File: src/rtl/tea_key_search.sv
// Key-search scheduler driving one TEA decryption core over an inclusive 48-bit key range.
// Define TEA_KS_SCAN_ALL_EN to scan past hits to key_hi instead of stopping at the first hit.
module tea_key_search #(
  parameter int unsigned ROUNDS = 32
) (
  input  logic        clk,
  input  logic        rst,
  input  logic        ena,
  input  logic        go,
  input  logic        abort,
  input  logic [63:0] data_in,
  input  logic [47:0] key_lo,
  input  logic [47:0] key_hi,
  output logic        busy,
  output logic        done,
  output logic        found,
  output logic [47:0] key_found,
  output logic [15:0] hit_cnt,
  output logic [47:0] cur_key,
  output logic        core_ena,
  output logic        core_start,
  output logic [63:0] core_data,
  output logic [47:0] core_key,
  input  logic        core_valid
);

`ifdef TEA_KS_SCAN_ALL_EN
  localparam bit SCAN_ALL = 1'b1;
`else
  localparam bit SCAN_ALL = 1'b0;
`endif

  localparam logic [5:0] LAST_WAIT = 6'(ROUNDS - 1);
  localparam logic [5:0] DRAIN_END = 6'(ROUNDS);

  typedef enum logic [2:0] {IDLE, LAUNCH, WAIT, CHECK, DONE, DRAIN} state_t;

  state_t      state_q, state_d;
  logic [5:0]  cnt_q, cnt_d;
  logic [47:0] key_q, key_d;
  logic [47:0] hi_q, hi_d;
  logic [63:0] data_q, data_d;
  logic        found_q, found_d;
  logic [47:0] kf_q, kf_d;
  logic [15:0] hits_q, hits_d;

  always_ff @(posedge clk or posedge rst) begin
    if (rst) begin
      state_q <= IDLE;
      cnt_q   <= '0;
      key_q   <= '0;
      hi_q    <= '0;
      data_q  <= '0;
      found_q <= 1'b0;
      kf_q    <= '0;
      hits_q  <= '0;
    end else begin
      state_q <= state_d;
      cnt_q   <= cnt_d;
      key_q   <= key_d;
      hi_q    <= hi_d;
      data_q  <= data_d;
      found_q <= found_d;
      kf_q    <= kf_d;
      hits_q  <= hits_d;
    end
  end

  always_comb begin
    state_d = state_q;
    cnt_d   = cnt_q;
    key_d   = key_q;
    hi_d    = hi_q;
    data_d  = data_q;
    found_d = found_q;
    kf_d    = kf_q;
    hits_d  = hits_q;
    if (ena) begin
      unique case (state_q)
        IDLE: begin
          if (go) begin
            data_d  = data_in;
            hi_d    = key_hi;
            key_d   = key_lo;
            found_d = 1'b0;
            kf_d    = '0;
            hits_d  = '0;
            state_d = (key_lo > key_hi) ? DONE : LAUNCH;
          end
        end
        LAUNCH: begin
          cnt_d   = '0;
          state_d = abort ? DRAIN : WAIT;
        end
        WAIT: begin
          cnt_d = cnt_q + 6'd1;
          if (abort)                   state_d = DRAIN;
          else if (cnt_q == LAST_WAIT) state_d = CHECK;
        end
        CHECK: begin
          // Counter keeps running so an abort here drains relative to the last launch.
          cnt_d = cnt_q + 6'd1;
          if (abort) begin
            state_d = DRAIN;
          end else begin
            if (core_valid) begin
              found_d = 1'b1;
              kf_d    = key_q;
              if (hits_q != '1) hits_d = hits_q + 16'd1;
            end
            // End compare precedes the increment so key_hi of all-ones cannot wrap.
            if (key_q == hi_q || (core_valid && !SCAN_ALL)) begin
              state_d = DONE;
            end else begin
              key_d   = key_q + 48'd1;
              state_d = LAUNCH;
            end
          end
        end
        DONE: state_d = IDLE;
        DRAIN: begin
          if (cnt_q >= DRAIN_END) state_d = IDLE;
          else                    cnt_d   = cnt_q + 6'd1;
        end
        default: state_d = IDLE;
      endcase
    end
  end

  assign busy       = (state_q != IDLE);
  assign done       = (state_q == DONE);
  assign core_start = (state_q == LAUNCH);
  assign found      = found_q;
  assign key_found  = kf_q;
  assign hit_cnt    = hits_q;
  assign cur_key    = key_q;
  assign core_key   = key_q;
  assign core_data  = data_q;
  assign core_ena   = ena;

endmodule

File: config.mk
export PLATFORM = ihp-sg13g2
export DESIGN_NAME = tea_key_search
export DESIGN_NICKNAME = d
export VERILOG_FILES = /design/src/rtl/tea_key_search.sv
export SDC_FILE = /design/constraint.sdc
export NUM_CORES = 1
export LEC_CHECK = 0
export BUFFER_PORTS_ARGS = -buffer_cell sg13g2_buf_2
export CAP_MARGIN = 20
export CORE_UTILIZATION = 55
export DETAILED_ROUTE_END_ITERATION = 7
export GPL_TIMING_DRIVEN = 0
export PLACE_DENSITY = 0.85
export SLEW_MARGIN = 20
export SYNTH_ARGS = -nofsm -noshare
export SYNTH_HDL_FRONTEND = slang
export SYNTH_SLANG_ARGS = --single-unit
File: constraint.sdc
create_clock -name clk -period 14.6 [get_ports clk]
set_input_delay 1.46 -clock clk [delete_from_list [all_inputs] [get_ports clk]]
set_output_delay 1.46 -clock clk [all_outputs]
set_load 0.01 [all_outputs]
==> Yosys cells after proc, flatten, opt, wreduce, memory -nomap -nowiden <==
Index checks and enable logic that the tools add are counted.
{ "op_classes": {"n_addsub": 3, "order_cmp": 2, "eq_ne": 16, "n_mux": 28, "n_reduce_logical": 12} }
{ "ops": {"columns": ["cell", "count"], "rows": [
  ["48-bit two-way mux", 6],
  ["48-bit case mux with 2 select lines", 2],
  ["16-bit two-way mux", 4],
  ["48-bit by 1-bit adder with 48-bit output (second input constant)", 1],
  ["48-bit == test", 1],
  ["48-bit greater-than comparator", 1],
  ["16-bit case mux with 2 select lines", 1],
  ["3-bit two-way mux", 8],
  ["6-bit case mux with 3 select lines", 1],
  ["16-bit by 1-bit adder with 16-bit output (second input constant)", 1],
  ["16-bit inequality test (second input constant)", 1],
  ["3-bit case mux with 5 select lines", 1],
  ["2-bit inequality test (second input constant)", 7],
  ["5-bit AND reduction", 2],
  ["6-bit by 1-bit adder with 6-bit output (second input constant)", 1],
  ["3-bit by 2-bit == test with 1-bit output (second input constant)", 2],
  ["3-bit == test (second input constant)", 2],
  ["6-bit by 5-bit == test with 1-bit output (second input constant)", 1],
  ["6-bit greater-or-equal comparator (second input constant)", 1],
  ["6-bit two-way mux", 1],
  ["3-bit AND reduction", 2],
  ["6-bit AND reduction", 1],
  ["3-bit nonzero test", 2],
  ["4-bit AND reduction", 1],
  ["8 further kinds", 10]
]} }
{ "word_totals": {"reg_bits": 234, "output_inout_bits": 229} }

==> Logic depth before layout (Yosys ltp) <==
Gate-level depths: netlist of the first run.
{ "logic_depth": {"word_depth": 5, "ltp_mapped": 13} }

==> Worst setup path before layout of the first run <==
OpenSTA, ideal clock, no wires.
{ "synth_timing": {"path_type": "input port to output port", "from": "input port ena", "to": "output port core_ena", "arrival_ns": 1.528, "setup_slack_ns": 11.612, "cell_stages": 1, "path_buffers": 1, "cell_sequence": "buf_1"} }
{ "synth_rtl": {"columns": ["item", "line", "text"], "rows": [
  ["start, declared", "8", "input logic ena,"],
  ["end, declared", "20", "output logic core_ena,"]
]} }
No word-level cell between the ends.

==> out/qor.yml, run 1 <==
clock-sinks: 234
synth_area_mm2: 0.0226
routed-wl-metal3_um: 28800
fanout_violations: 0
yosysUniqueCellTypes: 29
clk_pin_slew_worst_paths_ns: 0.02
clk_latency_ns: 0.30
dr_total_vias: 12300
syn_nets: 1510
grt_max_degree: 9
synthCells: 1344
cts_max_level: 3
antenna_found_initial: 0
postLayoutCellArea_mm2: 0.0286
p_per_area_mw_per_mm2: 98.7
io_buffer_count: 394
period_needed_ns: 3.36
criticalPathCategory: "input port to register"
crit_required_ns: 14.77
grtUsageTotal_pct: 14.7
worstMarginPinSlew_ns: 0.625
overflow: 0
hold_path.class: "register to register"
hold_buffers: 0
maxClockFrequency_mhz: 298
post_cts_resize_count: 0
rsz0062_at_grt: "false"
synth.area.top_cells: "dfrbpq_1, mux2_1, o21ai_1, buf_1, xnor2_1"
cap_violations: 0
nWellTaps: 0
area_growth_pct: 26.5
grt_pass1_wl_um: 95000
multiInputGateArea_mm2: 0.00952
metal4_length_um: 5070
drv_slew: 0
postSynthAreaPerCell_um2: 16.8
drive_gt1_share_pct: 23.8
finalNonFillerCells: 1878
crit_path_end_kind: "register"
drt-metal2-wl_um: 31500
post-route-util_pct: 70.6
num_rows: 53
dpl_cell_area_mm2: 0.0269
ys_ff_latch: 234
dr.pass1.iters: 5
slew_headroom_pct: 75.1
yosys-top-cells-count: "dfrbpq_1, o21ai_1, buf_1"
regArea_mm2: 0.0115
die-area_mm2: 0.0566
drt_first_iter_violations: 1056
fp.coreArea_mm2: 0.0406
ys_warn_count: 1
ios: 395
worstPathArrival_ns: 3.53
dieHeight_um: 238
min_period_over_period_pct: 23.0
drt_wl_total_um: 65600
synth_ff_type: "dfrbpq_1"
hold_slack_ns: 0.286
nNetsFinal: 2043
finalSetupViolations: 0
viasPerCell: 6.55
hold_violations: 0
num-fill-cells: 1803
wire_per_inst_um: 34.9
die_w_um: 238
gp_congestion: 0.620
startpoint_type: "input port"
dp_cells: 1836
first_global_vias: 12000
yosysTopAreaCellShare_pct: 50.6
cts_buffers: 39
tns_ns: 0
synth.most_common_cell: "dfrbpq_1"
worst_clock_skew_ns: 0.0118
leakage_nw: 967
ys_seq_area_share_pct: 50.6
tritoncts: "done"
cts-root-buf: "buf_8"
ant_nets: 0
diodes: 0
ctsLongestPathBuffers: 3
outcome: "finished clean"
crit_fanout: 8
post-cts-setup-buffer-count: 0
drc_errors: 0
place_hpwl_um: 53500
initial_core_util_pct: 55.8
yosysTopAreaCell: "dfrbpq_1"
vdd_ir_drop_max_mv: 1.94
[layer usage]
layer   share of wire [%]  up-vias  track usage (%)
Metal1                  -     5833                -
Metal2                 48     5796             36.2
Metal3                 44      653             22.8
Metal4                7.7       17             1.17
Metal5               0.38        -            0.139
[worst paths after layout]
kind	start	endpoint	slack, ns	depth (start not counted)
setup / recovery	abort	core_data[0]	11.24	12
min in group asynchronous	rst	core_key[32]	1.71	4
hold / removal	key_found[18]	key_found[18]	0.29	2
hold reg to reg	key_found[18]	key_found[18]	0.29	2
max in group asynchronous	rst	core_data[36]	11.85	8
setup reg to reg	state_q[1]	core_data[0]	12.12	12
[layout make-up]
class | instances | share of cell area (%)
clock buffers | 42 | 5.97
inverters | 98 | 1.86
flip-flops and latches | 234 | 40.0
plain buffers | 144 | 3.90
repair buffers | 492 | 15.0
multi-input cells | 868 | 33.3
[layout by cell type, fill, tap and decap left out, drive strengths merged, types with 25 or more instances in the layout]
master	instances
nand4	37
xor2	26
nand3	76
a21oi	65
xnor2	55
nand2b	48
mux2	113
dfrbpq	234
nor2	44
nand2	66
inv	98
buf	678
nor2b	25
a22oi	34
nor3	30
o21ai	160
[worst max-delay path, stage by stage]
cell     delay, ns
buf_2         0.09
nor2b_1       0.10
a22oi_1       0.12
nor2_1        0.27
inv_1         0.18
nor2_1        0.09
buf_2         0.19
buf_1         0.15
buf_1         0.24
buf_1         0.19
buf_1         0.24
mux2_1        0.21
[through the flow]
step                      setup WS (ns)  power [mW]
after floorplan                    8.97        1.83
after global placement             7.49        2.22
after detailed placement          10.98        2.25
after CTS                         11.28        2.82
after global routing              11.11        2.94
final                             11.24        2.83
[flip-flops by register name, summed over array words and instances (netlist names)]
register,flops
cnt_q,6
core_data,64
core_key,48
found,1
hi_q,48
hit_cnt,16
key_found,48
state_q,3
[logic make-up (layout without fill, tap and decap cells)]
kind of cell / count (synthesis) / in the layout / share of synthesized area, %
simple gates: 386 / 386 / 15.5
buf+inv: 242 / 776 / 7.29
compound gates: 288 / 288 / 12.3
flops: 234 / 234 / 50.6
xor+xnor: 81 / 81 / 5.19
mux: 113 / 113 / 9.06
[power breakdown]
group	switching [mW]	internal, mW
combinational	0.464	0.405
clock	0.195	0.373
sequential	0.142	1.25
total	0.800	2.03
(Power assumes the default switching activity.)
==> run 2, diff against run 1 <==
--- a/config.mk
+++ b/config.mk
@@ -5,12 +5,13 @@
 export SDC_FILE = /design/constraint.sdc
 export NUM_CORES = 1
 export LEC_CHECK = 0
+export ABC_AREA = 1
 export BUFFER_PORTS_ARGS = -buffer_cell sg13g2_buf_2
 export CAP_MARGIN = 20
-export CORE_UTILIZATION = 55
+export CORE_UTILIZATION = 53
 export DETAILED_ROUTE_END_ITERATION = 7
 export GPL_TIMING_DRIVEN = 0
-export PLACE_DENSITY = 0.85
+export PLACE_DENSITY = 0.82
 export SLEW_MARGIN = 20
 export SYNTH_ARGS = -nofsm -noshare
 export SYNTH_HDL_FRONTEND = slang
==> constraint.sdc (replaced) <==
create_clock -name clk -period 3.1 [get_ports clk]
set_input_delay 0.31 -clock clk [delete_from_list [all_inputs] [get_ports clk]]
set_output_delay 0.31 -clock clk [all_outputs]
set_load 0.01 [all_outputs]
==> out/qor.yml, run 2 <==
hold_slack_ns: 0.210
tritoncts: "done"
final_cell_mix: "buf_2, dfrbpq_1, buf_1"
yosysTopAreaCell: "dfrbpq_1"
die_w_um: 240
place_hpwl_um: 54800
yosysUniqueCellTypes: 31
ys_ff_latch: 234
fp.coreArea_mm2: 0.0409
initial_core_util_pct: 54.3
rsz0062_at_grt: "false"
fanout_violations: 0
final_common_cell: "buf_2"
critPathMaxStageDelay_ns: 0.26
metal4_length_um: 5250
crit_path_end_kind: "register"
dpl_cell_area_mm2: 0.0264
crit_required_ns: 3.27
r2r_setup_slack_ns: 0.29
p_per_area_mw_per_mm2: 461
drt-metal2-wl_um: 31400
ant_nets: 0
postSynthAreaPerCell_um2: 15.7
leakage_nw: 992
nWellTaps: 0
post_cts_resize_count: 0
period_needed_ns: 2.81
synth_ff_type: "dfrbpq_1"
num_rows: 53
synth.area.top_cells: "dfrbpq_1, mux2_1, nand2_1, inv_1, o21ai_1"
wire_per_inst_um: 35.2
postLayoutCellArea_mm2: 0.0282
first_global_vias: 12400
yosys-top-cells-count: "dfrbpq_1, inv_1, nand2_1"
clk_pin_slew_worst_paths_ns: 0.03
drc_errors: 0
drt_first_iter_violations: 1068
synth_area_mm2: 0.0222
outcome: "finished clean"
crit_chain: "inv_1 -> nor3_2 -> nand4_1 -> nor3_1 -> nand4_1 -> nor3_1 -> nand4_1 -> nor3_1 -> nand4_1 -> buf_4 -> nor3_2 -> nand4_1 -> nand2_1 -> nand2_1 -> nand2_1 -> nand2_1"
nNetsFinal: 2113
path_delay_family: "simple AND/OR/NAND/NOR gates"
dr_total_vias: 12600
vdd_ir_drop_max_mv: 7.20
ctsLongestPathBuffers: 3
antenna_found_initial: 0
ys_seq_area_share_pct: 51.7
drt_wl_total_um: 68500
cts_buffers: 39
startpoint_type: "register"
finalSetupViolations: 0
routed-wl-metal3_um: 31700
area_growth_pct: 27.0
clk_latency_ns: 0.29
maxClockFrequency_mhz: 356
grt_pass1_wl_um: 99000
crit_slowest_cell: "dfrbpq_1"
die-area_mm2: 0.0574
clock-sinks: 234
drv_slew: 0
viasPerCell: 6.48
cp.buffers_inverters: 2
dp_cells: 1900
hold_path.class: "input port to register"
worstPathArrival_ns: 2.98
crit_top_cell: "nand4_1"
dr.pass1.iters: 5
synth.most_common_cell: "dfrbpq_1"
diodes: 0
gp_congestion: 0.607
worstMarginPinSlew_ns: 0.392
dieHeight_um: 240
io_buffer_count: 394
yosysTopAreaCellShare_pct: 51.7
hold_buffers: 0
cts-root-buf: "buf_8"
cts_max_level: 3
ys_warn_count: 1
cap_violations: 0
largest_reg_flops: 64
ios: 395
crit_fanout: 6
criticalPathCategory: "register to register"
slew_headroom_pct: 84.4
hold_violations: 0
synthCells: 1417
overflow: 0
finalNonFillerCells: 1948
min_period_over_period_pct: 90.6
drive_gt1_share_pct: 23.4
syn_nets: 1583
grt_max_degree: 9
worst_clock_skew_ns: 0.0103
grtUsageTotal_pct: 15.4
## run 2: changes by cell type in the layout (fill, tap and decap cells not counted), sizes merged, moves of 36 or more
cell,change
inv,+96
nand2b,-36
o21ai,-49
buf,-38
nor2,+85
xnor2,-43
nand3,-50
nand2,+91
a21oi,+39
## run 2: through the flow
step	utilization, %	TNS (ns)	power [mW]	setup slack, ns
global route	68.9	0	13.5	0.0151
detailed placement	64.6	0	10.2	0.300
CTS	68.8	0	12.9	0.266
global placement	63.0	-56.40	10.0	-0.329
floorplan	-	0	8.28	0.577
finish	68.9	0	13.0	0.291
## run 2: logic make-up (layout without fill, tap and decap cells)
kind of cell           Yosys count  in the layout  synth area share, %
AND/OR/NAND/NOR                465            465                 17.6
buffers and inverters          303            834                 8.43
AO/OA/AOI/OAI                  286            286                 12.6
flip-flops                     234            234                 51.7
multiplexers                    79             79                 6.46
XOR/XNOR                        50             50                 3.27
## run 2: layout make-up
class | instances | area (um2)
fillers | 1912 | 12700
inverters | 194 | 1060
multi-input cells | 880 | 8850
plain buffers | 109 | 815
repair buffers | 489 | 4270
clock buffers | 42 | 1710
flip-flops and latches | 234 | 11500
## run 2: worst paths after layout
check / start / end / depth (start not counted)
min reg2reg: cnt_q[4] / cnt_q[4] / 2
max: core_key[3] / core_key[46] / 16
max in group asynchronous: rst / key_found[30] / 6
min in group asynchronous: rst / key_found[37] / 3
min: data_in[14] / core_data[14] / 2
max reg2reg: core_key[3] / core_key[46] / 16
## run 2: per-layer routing
metal	GRT usage [%]	share of wire [%]
Metal2	36.3	46
Metal3	25.0	46
Metal4	1.61	7.7
Metal5	0	0.31
## run 2: where the power goes
group          total, mW  switching (mW)  internal, mW
clock network       2.69           0.929          1.76
logic               3.86            2.20          1.66
registers           6.44           0.677          5.76
## run 2: what timing repair did
action                                 in CTS  in global routing
endpoints found under the hold margin       0                  0
setup endpoints to repair                   0                  5
setup buffers                               0                  6
## run 2: worst register-to-register path: cells and delay by family, from the launching register on
kind          cells  stage delay [ns]
simple gates     14             2.11
buf+inv           2             0.30
flops             1             0.26
